<file path="src/rtl/trap_pulse_gen_pkg.sv">
// Shared types for the trapezoidal pulse generator: state enum, fraction width, sequencing helper.
// Latency: none (package only).
// Backpressure: not applicable.
package trap_pulse_pkg;

  // State encodings are visible on the phase output, so they are fixed.
  typedef enum logic [2:0] {
    IDLE  = 3'd0,
    DELAY = 3'd1,
    RISE  = 3'd2,
    HIGH  = 3'd3,
    FALL  = 3'd4,
    LOW   = 3'd5
  } tpg_state_t;

  // Fractional bits carried by the ramp steps and the accumulator.
  localparam int TPG_FRAC = 8;

  // First phase of the RISE/HIGH/FALL body that has a nonzero length (IDLE if none).
  function automatic tpg_state_t tpg_first_ramp(input logic tr_nz, input logic th_nz,
                                                input logic tf_nz);
    if (tr_nz)      return RISE;
    else if (th_nz) return HIGH;
    else if (tf_nz) return FALL;
    else            return IDLE;
  endfunction

endpackage

</file>
<file path="src/rtl/trap_pulse_gen_ramp_acc.sv">
// Ramp accumulator: loads a start level, steps toward a target each cycle, saturates, forces target on last cycle.
// Latency: lvl is the combinational next value; the accumulator register updates on the same edge.
// Backpressure: none; the owner asserts load or adv only on cycles that belong to a ramp.
module tpg_ramp_acc
  import trap_pulse_pkg::*;
#(
  parameter int W = 16
) (
  input  logic         clk,
  input  logic         rst_n,
  input  logic         load,
  input  logic         adv,
  input  logic         last,
  input  logic         dn,
  input  logic [W-1:0] base,
  input  logic [W-1:0] tgt,
  input  logic [W+7:0] step,
  output logic [W-1:0] lvl
);

  localparam int AW = W + TPG_FRAC + 1;

  logic signed [AW-1:0] acc;
  logic signed [AW-1:0] acc_nxt;
  logic signed [AW-1:0] from_v;
  logic signed [AW-1:0] tgt_v;
  logic signed [AW-1:0] step_v;
  logic signed [AW-1:0] gap;

  // Next accumulator value. Saturation is decided by comparing the step against the
  // remaining distance to the target, so the sum itself can never overflow the width.
  always_comb begin
    from_v = load ? $signed({1'b0, base, {TPG_FRAC{1'b0}}}) : acc;
    tgt_v  = $signed({1'b0, tgt, {TPG_FRAC{1'b0}}});
    step_v = $signed({1'b0, step});
    gap    = dn ? (from_v - tgt_v) : (tgt_v - from_v);
    if (last || (step_v >= gap)) begin
      acc_nxt = tgt_v;
    end else if (dn) begin
      acc_nxt = from_v - step_v;
    end else begin
      acc_nxt = from_v + step_v;
    end
  end

  assign lvl = acc_nxt[W+TPG_FRAC-1:TPG_FRAC];

  // Hold the accumulator between ramp cycles.
  always_ff @(posedge clk or negedge rst_n) begin
    if (!rst_n) begin
      acc <= '0;
    end else if (load || adv) begin
      acc <= acc_nxt;
    end
  end

endmodule

</file>
<file path="src/rtl/trap_pulse_gen.sv">
// Trapezoidal pulse generator (delay/rise/high/fall/low, one-shot or periodic); TRAP_PULSE_GEN_PERIOD_COUNT_EN adds a period counter.
// Latency: start sampled at edge N shows the first phase and its level after edge N; each phase lasts its length.
// Backpressure: none; start is ignored while busy, stop aborts to IDLE at the next edge and wins over start.
module trap_pulse_gen
  import trap_pulse_pkg::*;
#(
  parameter int W  = 16,
  parameter int TW = 24
) (
  input  logic          clk,
  input  logic          rst_n,
  input  logic          start,
  input  logic          stop,
  input  logic          periodic,
  input  logic [W-1:0]  iv,
  input  logic [W-1:0]  pv,
  input  logic [TW-1:0] td,
  input  logic [TW-1:0] tr,
  input  logic [TW-1:0] th,
  input  logic [TW-1:0] tf,
  input  logic [TW-1:0] tl,
  input  logic [W+7:0]  rise_step,
  input  logic [W+7:0]  fall_step,
  output logic [W-1:0]  out,
  output logic          busy,
  output logic          done,
  output logic [2:0]    phase
`ifdef TRAP_PULSE_GEN_PERIOD_COUNT_EN
  ,
  output logic [31:0]   periods
`endif
);

  tpg_state_t    state;
  tpg_state_t    nstate;
  tpg_state_t    first_ramp;
  tpg_state_t    after_fall;
  logic [TW-1:0] cnt;
  logic [TW-1:0] ncnt;
  logic [TW-1:0] cur_len;
  logic [TW-1:0] nlen;
  logic          fin;
  logic          enter;
  logic          ndone;
  logic          wrap;
  logic          accept;
  logic          ramps_zero;
  logic          idle;

  // Shadow copies of the waveform description, captured on an accepted start.
  logic [W-1:0]  iv_q, pv_q;
  logic [TW-1:0] td_q, tr_q, th_q, tf_q, tl_q;
  logic [W+7:0]  rs_q, fs_q;
  logic          per_q;

  // Working values: live inputs on the start cycle, shadows while a waveform runs.
  logic [W-1:0]  s_iv, s_pv;
  logic [TW-1:0] s_td, s_tr, s_th, s_tf, s_tl;
  logic [W+7:0]  s_rs, s_fs;
  logic          s_per;

  assign idle  = (state == IDLE);
  assign s_iv  = idle ? iv        : iv_q;
  assign s_pv  = idle ? pv        : pv_q;
  assign s_td  = idle ? td        : td_q;
  assign s_tr  = idle ? tr        : tr_q;
  assign s_th  = idle ? th        : th_q;
  assign s_tf  = idle ? tf        : tf_q;
  assign s_tl  = idle ? tl        : tl_q;
  assign s_rs  = idle ? rise_step : rs_q;
  assign s_fs  = idle ? fall_step : fs_q;
  assign s_per = idle ? periodic  : per_q;

  // Next-state and phase-counter decision. With an empty RISE/HIGH/FALL body the
  // waveform spends a single DELAY cycle at iv and then finishes.
  always_comb begin
    nstate     = state;
    ncnt       = cnt + 1'b1;
    enter      = 1'b0;
    ndone      = 1'b0;
    wrap       = 1'b0;
    accept     = 1'b0;
    ramps_zero = (s_tr == '0) && (s_th == '0) && (s_tf == '0);
    first_ramp = tpg_first_ramp(s_tr != '0, s_th != '0, s_tf != '0);
    if (!s_per)            after_fall = IDLE;
    else if (s_tl != '0)   after_fall = LOW;
    else                   after_fall = first_ramp;

    case (state)
      DELAY:   cur_len = ramps_zero ? {{(TW-1){1'b0}}, 1'b1} : s_td;
      RISE:    cur_len = s_tr;
      HIGH:    cur_len = s_th;
      FALL:    cur_len = s_tf;
      LOW:     cur_len = s_tl;
      default: cur_len = '0;
    endcase
    fin = !idle && (cnt == cur_len);

    if (stop) begin
      nstate = IDLE;
    end else if (idle) begin
      if (start) begin
        accept = 1'b1;
        enter  = 1'b1;
        nstate = ((s_td != '0) || ramps_zero) ? DELAY : first_ramp;
      end
    end else if (fin) begin
      enter = 1'b1;
      case (state)
        DELAY:   nstate = ramps_zero ? IDLE : first_ramp;
        RISE:    nstate = (s_th != '0) ? HIGH : ((s_tf != '0) ? FALL : after_fall);
        HIGH:    nstate = (s_tf != '0) ? FALL : after_fall;
        FALL: begin
          nstate = after_fall;
          wrap   = s_per && (s_tl == '0);
        end
        LOW: begin
          nstate = first_ramp;
          wrap   = 1'b1;
        end
        default: nstate = IDLE;
      endcase
      ndone = (nstate == IDLE);
    end

    if (enter)            ncnt = {{(TW-1){1'b0}}, 1'b1};
    if (nstate == IDLE)   ncnt = '0;

    case (nstate)
      RISE:    nlen = s_tr;
      FALL:    nlen = s_tf;
      default: nlen = '0;
    endcase
  end

  logic         ramp_on;
  logic         in_rise;
  logic [W-1:0] ramp_lvl;

  assign in_rise = (nstate == RISE);
  assign ramp_on = in_rise || (nstate == FALL);

  tpg_ramp_acc #(.W(W)) u_ramp (
    .clk   (clk),
    .rst_n (rst_n),
    .load  (ramp_on && enter),
    .adv   (ramp_on && !enter),
    .last  (ncnt == nlen),
    .dn    (in_rise ? (s_pv < s_iv) : (s_pv > s_iv)),
    .base  (in_rise ? s_iv : s_pv),
    .tgt   (in_rise ? s_pv : s_iv),
    .step  (in_rise ? s_rs : s_fs),
    .lvl   (ramp_lvl)
  );

  // FSM state, phase counter, shadows and registered outputs.
  always_ff @(posedge clk or negedge rst_n) begin
    if (!rst_n) begin
      state <= IDLE;
      cnt   <= '0;
      out   <= '0;
      busy  <= 1'b0;
      done  <= 1'b0;
      phase <= 3'd0;
      iv_q  <= '0;
      pv_q  <= '0;
      td_q  <= '0;
      tr_q  <= '0;
      th_q  <= '0;
      tf_q  <= '0;
      tl_q  <= '0;
      rs_q  <= '0;
      fs_q  <= '0;
      per_q <= 1'b0;
    end else begin
      state <= nstate;
      cnt   <= ncnt;
      busy  <= (nstate != IDLE);
      done  <= ndone;
      phase <= nstate;
      case (nstate)
        IDLE:       out <= iv_q;
        HIGH:       out <= s_pv;
        RISE, FALL: out <= ramp_lvl;
        default:    out <= s_iv;
      endcase
      if (accept) begin
        iv_q  <= iv;
        pv_q  <= pv;
        td_q  <= td;
        tr_q  <= tr;
        th_q  <= th;
        tf_q  <= tf;
        tl_q  <= tl;
        rs_q  <= rise_step;
        fs_q  <= fall_step;
        per_q <= periodic;
      end
    end
  end

`ifdef TRAP_PULSE_GEN_PERIOD_COUNT_EN
  // Completed-period counter: cleared by an accepted start, saturating at all ones.
  always_ff @(posedge clk or negedge rst_n) begin
    if (!rst_n) begin
      periods <= '0;
    end else if (accept) begin
      periods <= '0;
    end else if (wrap && (periods != 32'hFFFF_FFFF)) begin
      periods <= periods + 32'd1;
    end
  end
`endif

endmodule

</file>
<file path="config.mk">
export PLATFORM = asap7
export DESIGN_NAME = trap_pulse_gen
export DESIGN_NICKNAME = d
export VERILOG_FILES = /design/src/rtl/trap_pulse_gen_pkg.sv /design/src/rtl/trap_pulse_gen_ramp_acc.sv /design/src/rtl/trap_pulse_gen.sv
export SDC_FILE = /design/constraint.sdc
export NUM_CORES = 1
export LEC_CHECK = 0
export ABC_CLOCK_PERIOD_IN_PS = 4580
export BUFFER_PORTS_ARGS = -buffer_cell BUFx2_ASAP7_75t_R
export CORE_MARGIN = 1
export CORE_UTILIZATION = 50
export CORNER = WC
export CTS_CLUSTER_DIAMETER = 15
export DETAILED_ROUTE_END_ITERATION = 6
export PLACE_DENSITY = 0.7
export SYNTH_ARGS = -nofsm -noshare
export SYNTH_HDL_FRONTEND = slang
export SYNTH_SLANG_ARGS = --single-unit
</file>
<file path="constraint.sdc">
# times in ps, capacitances in fF
create_clock -name clk -period 4580 [get_ports clk]
set_clock_uncertainty 5 [all_clocks]
set_input_delay 916 -clock clk [delete_from_list [all_inputs] [get_ports clk]]
set_output_delay 916 -clock clk [all_outputs]
set_load 1 [all_outputs]
</file>
==> results of run 1 <==
==> path summary, 6_finish.rpt <==
kind | endpoint | slack, ps | cells after the start
worst max register to register | out[10] | 1960 | 32
min in group asynchronous | tl_q[21] | 786 | 1
worst min register to register | u_ramp.acc[4] | 92 | 1
max in group asynchronous | u_ramp.acc[6] | 3534 | 2
worst max-delay path | out[10] | 1761 | 27
worst min-delay path | u_ramp.acc[4] | 92 | 1
==> cell type report <==
cell class              instances  area (µm²)  area share [%]
inverters                     197        8.68            2.12
clock buffers                  25        6.69            1.63
repair buffers                260        20.2            4.94
flip-flops and latches        271         103            25.1
well taps                     253        7.38            1.80
clock inverters                 9        1.33           0.324
multi-input cells            2370         250            61.2
tie cells                     271        11.9            2.90
==> per-layer routing <==
layer / up-vias / part of all wire, %
M7: - / 0
M6: 2 / 0.025
M2: 17800 / 31
M5: 6 / 5.5
M4: 418 / 14
M1: 11400 / -
M3: 3142 / 49
==> cells in the mapped netlist, drive strengths merged, types with 17 or more instances <==
master	n	share of area, %
AO32	42	1.3
OA31	17	0.98
AND3	102	2.3
AND4	107	2.9
INV	197	2.3
OR2	69	1.6
NAND2	172	3.9
OA211	46	1.4
AND5	29	0.89
OR4	87	2.3
DFFASRHQN	271	27
AND2	207	4.8
OR3	115	2.6
AOI211	21	0.96
NAND3	18	0.79
AO221	42	1.6
AOI21	59	1.8
OAI22	19	0.73
OAI21	70	2.1
OA21	105	2.8
XNOR2	103	4.3
OR5	31	0.95
BUF	243	5.0
NOR2	273	6.3
XOR2	20	0.84
MAJ	39	1.3
AO31	30	1.8
AO21	465	11
==> logic make-up (layout without fill, tap and decap cells) <==
logic type / after synthesis / in the layout
xor gates and xnor gates: 123 / 123
AOI/OAI and AO/OA: 984 / 984
buffers and inverters: 440 / 491
and+or+nand+nor: 1219 / 1219
DFF: 271 / 271
adders and majority gates: 44 / 44
other: 1 / 271
==> stage by stage <==
stage          hold slack [ps]  power [W]  util (%)  worst slack, ps
2_1_floorplan             86.7   0.000206         -             1810
3_3_place_gp              91.2   0.000227      53.4             1733
3_5_place_dp              91.2   0.000229      53.4             1708
4_1_cts                   90.5   0.000276      54.4             1841
5_1_grt                   94.7   0.000286      54.5             1747
6_report                  91.8   0.000279      54.5             1761
==> power by group <==
part           leakage (nW)  internal [W]  switching, W
Combinational          3330     0.0000765     0.0000828
Clock                   159     0.0000250     0.0000223
Sequential              614     0.0000583    0.00000955
Total                  4100      0.000160      0.000115
==> flip-flops by register name, summed over array words and instances (netlist names) <==
signal and count:
state 3, done 1, tf_q 24, th_q 24
out 16, td_q 24, busy 1, iv_q 16
pv_q 16, cnt 24, tr_q 24, fs_q 24
tl_q 24, per_q 1, rs_q 24, u_ramp.acc 25
==> key figures, run 1 <==
Setup path
  • Crit start category: primary input
  • CP bufs+invs: 2
  • Slowest stage delay, CP: 136 ps
  • CP max-delay cell: OA21x2
  • Critical Path Start: tf[21]
  • Crit path capture type: flip-flop
  • Critical Path AT: 2909 ps
  • Worst Path Max Fanout: 80
  • Data required time of the worst path: approximately 4700 ps
  • Top cell family by delay on the critical path: simple AND/OR/NAND/NOR gates
  • WS Path Type: in -> reg
  • Reg2Reg Launch Point: state[2]

Yosys
  • Asr flop ratio synth: 100%
  • XOR/XNOR Fraction of Synth Area: roughly 5.2%
  • Post-synthesis adder-cell area fraction: 1.61%
  • YS warnings: 1
  • Distinct cells, synth: 52
  • Largest family of logic cells by synthesized area: simple AND/OR/NAND/NOR gates
  • Simple-gate share of the synthesized area: 29.8%
  • Complex-gate fraction of the synthesized area: 29.2%
  • Post-Syn Instances: 3082
  • Sequential-to-total area share from yosys stat: 27.0%
  • Register bit total from synthesis: 271
  • Synth Area per Inst: 0.124 µm²
  • Prevailing post-synth register cell: DFFASRHQNx1
  • Synthesized cell area: 381 µm²

Floorplanning
  • Starting density of the core: 50.7%
  • Die Span Y: 29.6 µm
  • Die area: 877 µm²
  • # IOs: 226
  • Die W: 29.6 µm
  • Site Rows: 101
  • Core ar.: 751 µm²

Routing
  • Wire per inst: 3.26 µm
  • DRC: 0
  • DRT Wirelength: 11900 µm
  • First-pass DRT Iterations: 5
  • DRT antenna net count: 0
  • WL M2: 3720 µm
  • Routed vias/inst: 8.95
  • Vias post-DR: 32700
  • DRT iter0 DRCs: 938
  • WL M4: 1670 µm
  • WL M3: 5860 µm

Outcome
  • Status: finished, violations left
  • Failing checks: max-slew violations

Power
  • Worst vdd ir: 0.249 mV
  • P per Cell Area: 681 nW/µm²
  • P_leak: around 4100 nW

STA
  • Unrepaired setup endpoints after global routing: false
  • Rel. slew slack: -0.0625%
  • Post-route setup TNS: 0 ps
  • Fin. Hold Viols: 0
  • Max Slew Vio Count: 4
  • Worst slew pin tran: 320 ps
  • Max Freq: 355 MHz
  • Crit share post-route: 61.5%
  • Final min period: 2819 ps
  • Setup violators final: 0

Clocking
  • Max Buffers Root-to-Sink: 3
  • Post-CTS setup buffers: 0
  • CTS tree: built
  • Clock sink total: 271
  • Clock-pin slew on the worst setup and hold paths: 25 ps
  • Clock root buffer: BUFx8
  • Clk Latency, worst-skew pair: 135 ps
  • Post-CTS Hold Fix Bufs: 0
  • Gates resized, CTS repair: 0
  • CTS Buf Count: 19
  • H-tree lvl count: 1

Finish
  • Fin area: about 410 µm²
  • Nets: between 3000 and 4000
  • P&R area growth vs syn: 7.41%
  • Final Non-Filler Cells: 3656
  • Diodes inserted: 0
  • Share of cells above drive strength 1: 28.4%
  • Commonest non-fill, non-tap cell in the layout: AO21x1
  • Most frequent cells in the layout: 464 x AO21x1, 273 x NOR2x1, 271 x DFFASRHQNx1, 271 x TIEHIx1, 241 x BUFx2
  • FILL cells: roughly 4000

Global routing
  • M2 global-route usage: 35.2%
  • Total track usage: between 10% and 20%
  • Grt M3 use: 32.9%
  • Most Crowded Layer GR: M2
  • M4 GRT Util: 3.97%
  • Grt total ovfl: 0
  • Vias in the first global route: approximately 29000
  • Pin count of the biggest net entering global routing: 94
  • Global-route wire length before repair: 17200 µm

Hold path
  • HP Class: reg -> reg
  • HP Start: u_ramp.acc[4]

Placed design
  • DP HPWL: 9180 µm
  • IO Port Bufs: 225
  • Placed cell areas: 401 µm²
  • Dpl cells: 3621
  • Gpl congestion: 0.671

Job
  • MaxCap Viol Count: 0
Note: power is estimated with default switching activity, not from simulation.
==> run 2: changes to the inputs <==
--- a/config.mk
+++ b/config.mk
@@ -5,7 +5,8 @@
 export SDC_FILE = /design/constraint.sdc
 export NUM_CORES = 1
 export LEC_CHECK = 0
-export ABC_CLOCK_PERIOD_IN_PS = 4580
+export ABC_AREA = 1
+export ABC_CLOCK_PERIOD_IN_PS = 2940
 export BUFFER_PORTS_ARGS = -buffer_cell BUFx2_ASAP7_75t_R
 export CORE_MARGIN = 1
 export CORE_UTILIZATION = 50
==> constraint.sdc (replaced) <==
# times in ps, capacitances in fF
create_clock -name clk -period 2940 [get_ports clk]
set_clock_uncertainty 5 [all_clocks]
set_input_delay 588 -clock clk [delete_from_list [all_inputs] [get_ports clk]]
set_output_delay 588 -clock clk [all_outputs]
set_load 1 [all_outputs]
==> run 2 against run 1 <==
The run now ends clean; worst hold slack worse by 6.4 ps; non-clock buffer count stayed put; combinational power is 34% higher; clock power is 62% higher.
==> key figures, run 2 <==
Clocking
  • Clk Latency, worst-skew pair: around 140 ps
  • Post-CTS Hold Fix Bufs: 0
  • CTS Buf Count: 20
  • Clock sink total: approximately 270
  • Clock-pin slew on the worst setup and hold paths: 24 ps
  • Gates resized, CTS repair: 0
  • CTS tree: built
  • Post-CTS setup buffers: 0
  • Clock root buffer: BUFx8
  • Max Buffers Root-to-Sink: 3
  • H-tree lvl count: 1

STA
  • Max Slew Vio Count: 0
  • Max Freq: 400 MHz
  • Fin. Hold Viols: 0
  • Final min period: 2500 ps
  • Post-route setup TNS: 0 ps
  • Worst slew pin tran: roughly 280 ps
  • Worst Hold Slack: between 80 and 90 ps
  • Setup ws final: 440 ps
  • Crit share post-route: roughly 85%
  • Unrepaired setup endpoints after global routing: false
  • Rel. slew slack: between 10% and 20%
  • Setup violators final: 0

Setup path
  • Critical Path AT: 2599 ps
  • Worst Path Max Fanout: 65
  • Crit path capture type: flip-flop
  • Slowest stage delay, CP: 153 ps
  • Crit start category: flip-flop
  • Reg2Reg Launch Point: state[0]
  • Data required time of the worst path: 3038 ps
  • WS Path Type: reg -> reg
  • Critical Path Start: state[0]
  • CP max-delay cell: BUFx5
  • CP most frequent cell: NAND2x1

Yosys
  • Synth top area share: 22.9%
  • Largest family of logic cells by synthesized area: compound AO/OA/AOI/OAI gates
  • Post-synthesis adder-cell area fraction: 0.345%
  • Synth top area cells: DFFASRHQNx1 23%, OAI21x1 16%, NOR2x1 13%
  • YS warnings: 1
  • Sequential-to-total area share from yosys stat: 22.9%
  • XOR/XNOR Fraction of Synth Area: 2.50%
  • Synthesized cell area: approximately 450 µm²
  • Complex-gate fraction of the synthesized area: 34.4%
  • Count leader, synth: NOR2x1
  • Largest area contributor in the synthesized netlist: DFFASRHQNx1
  • Synth top cells by count: 667 x NOR2x1, 596 x OAI21x1, 559 x INVx1
  • Register bit total from synthesis: 271
  • Prevailing post-synth register cell: DFFASRHQNx1
  • Synth Area per Inst: ~0.11 µm²
  • Simple-gate share of the synthesized area: 30.1%
  • Asr flop ratio synth: 100%
  • Post-Syn Instances: between 3000 and 4000
  • Distinct cells, synth: 44

Placed design
  • IO Port Bufs: 225
  • Gpl congestion: 0.654
  • Pre-CTS setup slack: 362 ps
  • DP HPWL: 9220 µm

Routing
  • DRT antenna net count: 0
  • DRC: 0
  • Wire per inst: about 2.5 µm
  • Routed vias/inst: 7.59
  • DRT Wirelength: 11400 µm
  • DRT iter0 DRCs: 706
  • Vias post-DR: 34900
  • First-pass DRT Iterations: 4

Power
  • P per Cell Area: 827 nW/µm²
  • Worst vdd ir: 0.435 mV
  • Clock power frac: 19.5%
  • P_leak: 4670 nW
  • Switching power: 0.000181 W
  • Net Sw Frac: 45.7%
  • Final Power: 0.000396 W
  • Reg power frac: between 20% and 30%
  • Int Pwr: 0.000210 W
  • Logic pwr share: 55.2%

Global routing
  • Grt total ovfl: 0
  • Global-route wire length before repair: 17200 µm
  • Total track usage: 13.1%
  • Vias in the first global route: 31200
  • Pin count of the biggest net entering global routing: 91

Finish
  • P&R area growth vs syn: 6.74%
  • Reg with most FFs: u_ramp.acc
  • Diodes inserted: 0
  • Most frequent cells in the layout: 667 x NOR2x1, 596 x OAI21x1, 556 x INVx1, 420 x NAND2x1, 365 x AO21x1
  • Largest register FFs: 25
  • Share of cells above drive strength 1: 14.1%
  • FILL cells: 5074
  • Commonest non-fill, non-tap cell in the layout: NOR2x1
  • Nets: 4522

Hold path
  • HP Class: reg -> reg
  • HP Start: u_ramp.acc[24]

Floorplanning
  • Core ar.: 889 µm²
  • # IOs: 226
  • Starting density of the core: 50.5%
  • Die W: 31.9 µm
  • Die Span Y: ~32 µm
  • Site Rows: 110
  • Die area: 1020 µm²

Outcome
  • Status: completed

Job
  • MaxCap Viol Count: 0
run 2: worst max-delay path: cells and delay by family (launching register included):
kind / cells / cell delay, ps
xor+xnor: 1 / 45
flops: 1 / 148
simple gates: 23 / 1207
buf+inv: 5 / 435
compound gates: 13 / 514
run 2: cell type report:
cell class	instances	area, µm²	share of cell area [%]
inverter	568	25.1	5.25
multi-input combinational	2920	302	63.1
tap	276	8.05	1.68
sequential	271	103	21.5
tie	271	11.9	2.48
clock buffer	25	6.78	1.42
timing repair buffer	260	20.0	4.18
clock inverter	11	1.91	0.399
run 2: cell families (layout without fill, tap and decap cells):
group,Yosys count,in the layout
AO/OA/AOI/OAI,1405,1405
XOR/XNOR,70,70
adder cells (fa/ha/maj),9,9
buffers and inverters,787,864
flip-flops,271,271
other,1,271
AND/OR/NAND/NOR,1436,1436
run 2: power by group through the flow:
stage	Combinational [W]	Clock [W]	Sequential [W]
5_1_grt	0.000229	0.0000806	0.000101
4_1_cts	0.000218	0.0000779	0.000100
3_5_place_dp	0.000217	0	0.000102
3_3_place_gp	0.000216	0	0.000101
2_1_floorplan	0.000188	0	0.000100
6_report	0.000218	0.0000771	0.000100
run 2: routing by layer:
metal,routed length (µm),GRT usage (%)
M3,6020,29.0
M7,0,0
M5,438,3.17
M2,3850,28.6
M4,1060,2.35
M6,0,0
run 2: path summary, 6_finish.rpt:
| kind | to | slack [ps] | cells past startpoint |
|---|---|---|---|
| worst max-delay path | out[14] | 440 | 42 |
| worst min-delay path | u_ramp.acc[24] | 85 | 1 |
| worst min register to register | u_ramp.acc[24] | 85 | 1 |
| max in group asynchronous | pv_q[9] | 2077 | 3 |
| min in group asynchronous | tl_q[12] | 470 | 1 |
| worst max register to register | out[14] | 440 | 42 |
run 2: through the flow:
step           util [%]  cells  instance area, µm²
2_1_floorplan         -   4249                 460
3_3_place_gp       52.9   4566                 470
3_5_place_dp       52.9   4566                 470
4_1_cts            53.9   4602                 479
5_1_grt            53.9   4602                 479
6_report           53.9   4602                 479
==> run 3: changes to the inputs <==
--- a/config.mk
+++ b/config.mk
@@ -8,7 +8,7 @@
 export ABC_AREA = 1
 export ABC_CLOCK_PERIOD_IN_PS = 2940
 export BUFFER_PORTS_ARGS = -buffer_cell BUFx2_ASAP7_75t_R
-export CORE_MARGIN = 1
+export CORE_MARGIN = 3
 export CORE_UTILIZATION = 50
 export CORNER = WC
 export CTS_CLUSTER_DIAMETER = 15
==> run 3 against run 2 <==
Fmax barely moved; register-to-register slack barely moved; sequential power barely moved; largest cell class unchanged.
==> key figures, run 3 (synthesized netlist as in run 2, its figures left out) <==
Global routing
  • Pin count of the biggest net entering global routing: 78
  • Grt total ovfl: 0
  • Vias in the first global route: 31100
  • Total track usage: 10.8%
  • Global-route wire length before repair: roughly 18000 µm

Clocking
  • Post-CTS Hold Fix Bufs: 0
  • Post-CTS setup buffers: 0
  • Clock-pin slew on the worst setup and hold paths: approximately 23 ps
  • CTS Buf Count: 20
  • Gates resized, CTS repair: 0
  • Clk Latency, worst-skew pair: 140 ps
  • Clock root buffer: BUFx8
  • CTS tree: built
  • H-tree lvl count: 1
  • Max Buffers Root-to-Sink: 3
  • Clock sink total: 271

Floorplanning
  • Die W: between 30 and 40 µm
  • # IOs: 226
  • Starting density of the core: 50.5%
  • Core ar.: 889 µm²
  • Die Span Y: roughly 36 µm
  • Site Rows: 110
  • Die area: about 1300 µm²

Finish
  • Reg with most FFs: u_ramp.acc
  • Nets: 4522
  • P&R area growth vs syn: 6.73%
  • Diodes inserted: 0
  • Share of cells above drive strength 1: 14.0%
  • Most frequent cells in the layout: 667 x NOR2x1, 596 x OAI21x1, 556 x INVx1, 420 x NAND2x1, 365 x AO21x1
  • Commonest non-fill, non-tap cell in the layout: NOR2x1
  • Largest register FFs: 25

Power
  • P per Cell Area: 826 nW/µm²
  • Int Pwr: approximately 0.00021 W
  • Clock power frac: 19.4%
  • Reg power frac: about 25%
  • Switching power: 0.000180 W
  • Logic pwr share: 55.2%
  • P_leak: 4670 nW
  • Worst vdd ir: 0.594 mV
  • Net Sw Frac: 45.4%

STA
  • Unrepaired setup endpoints after global routing: false
  • Setup violators final: 0
  • Setup ws final: 440 ps
  • Max Slew Vio Count: 0
  • Fin. Hold Viols: 0
  • Max Freq: 400 MHz
  • Crit share post-route: 85.0%
  • Rel. slew slack: 8.27%
  • Worst slew pin tran: 294 ps
  • Final min period: 2500 ps
  • Post-route setup TNS: 0 ps

Setup path
  • CP most frequent cell: NAND2x1
  • Data required time of the worst path: 3037 ps
  • WS Path Type: reg -> reg
  • Slowest stage delay, CP: around 150 ps
  • CP max-delay cell: DFFASRHQNx1
  • Crit path capture type: flip-flop
  • Critical Path AT: 2597 ps
  • Crit start category: flip-flop
  • Worst Path Max Fanout: 57

Placed design
  • Gpl congestion: 0.632
  • DP HPWL: 9840 µm
  • Pre-CTS setup slack: 411 ps
  • IO Port Bufs: 225

Routing
  • DRT Wirelength: 12000 µm
  • First-pass DRT Iterations: 4
  • DRT iter0 DRCs: 756
  • Routed vias/inst: 7.64
  • DRC: 0
  • Vias post-DR: ~35000
  • Wire per inst: 2.62 µm
  • DRT antenna net count: 0

Hold path
  • HP Class: reg -> reg

Job
  • MaxCap Viol Count: 0

Outcome
  • Status: completed
run 3: cell type report:
| class | instances | area (µm²) |
|---|---|---|
| clock buffer | 26 | 7.09 |
| clock inverter | 8 | 1.52 |
| fill | 5118 | 410 |
| inverter | 568 | 25.1 |
| multi-input combinational | 2920 | 302 |
| sequential | 271 | 103 |
| tap | 276 | 8.05 |
| tie | 271 | 11.9 |
| timing repair buffer | 260 | 20.1 |
run 3: power by group through the flow:
stage	logic [W]	clock network (W)	registers [W]
detailed placement	0.000217	0	0.000102
floorplan	0.000188	0	0.000100
global placement	0.000216	0	0.000101
global route	0.000229	0.0000803	0.000101
CTS	0.000218	0.0000776	0.000100
finish	0.000218	0.0000768	0.000100
run 3: per-stage QoR:
| step | cell area (µm²) | cells | utilization (%) | total power (W) | hold WS, ps |
|---|---|---|---|---|---|
| detailed placement | 470 | 4566 | 52.9 | 0.000319 | 83.9 |
| floorplan | 460 | 4249 | - | 0.000288 | 79.0 |
| CTS | 479 | 4600 | 53.9 | 0.000396 | 83.7 |
| finish | 479 | 4600 | 53.9 | 0.000395 | 84.9 |
| global route | 479 | 4600 | 53.9 | 0.000410 | 87.6 |
| global placement | 470 | 4566 | 52.9 | 0.000317 | 82.0 |
run 3: worst paths after layout:
check                                  to      startpoint  slack [ps]  cells after the start
hold / removal             u_ramp.acc[24]  u_ramp.acc[24]          85                      1
max in group asynchronous        rs_q[11]           rst_n        2095                      3
hold reg to reg            u_ramp.acc[24]  u_ramp.acc[24]          85                      1
min in group asynchronous        iv_q[10]           rst_n         463                      1
setup / recovery                  out[14]        state[0]         440                     43
setup reg to reg                  out[14]        state[0]         440                     43
run 3: critical path, delay by kind of cell, from the launching register on:
kind	cells	cell delay, ps
compound gates	13	521
buf+inv	5	411
flops	1	146
simple gates	25	1265
run 3: metal layers:
metal,global-route usage [%],vias up,wire length [µm]
M5,4.28,4,802
M4,2.55,328,1180
M3,23.4,1957,6190
M7,0,-,0
M2,22.0,19500,3890
M1,-,13400,-
M6,0,0,0
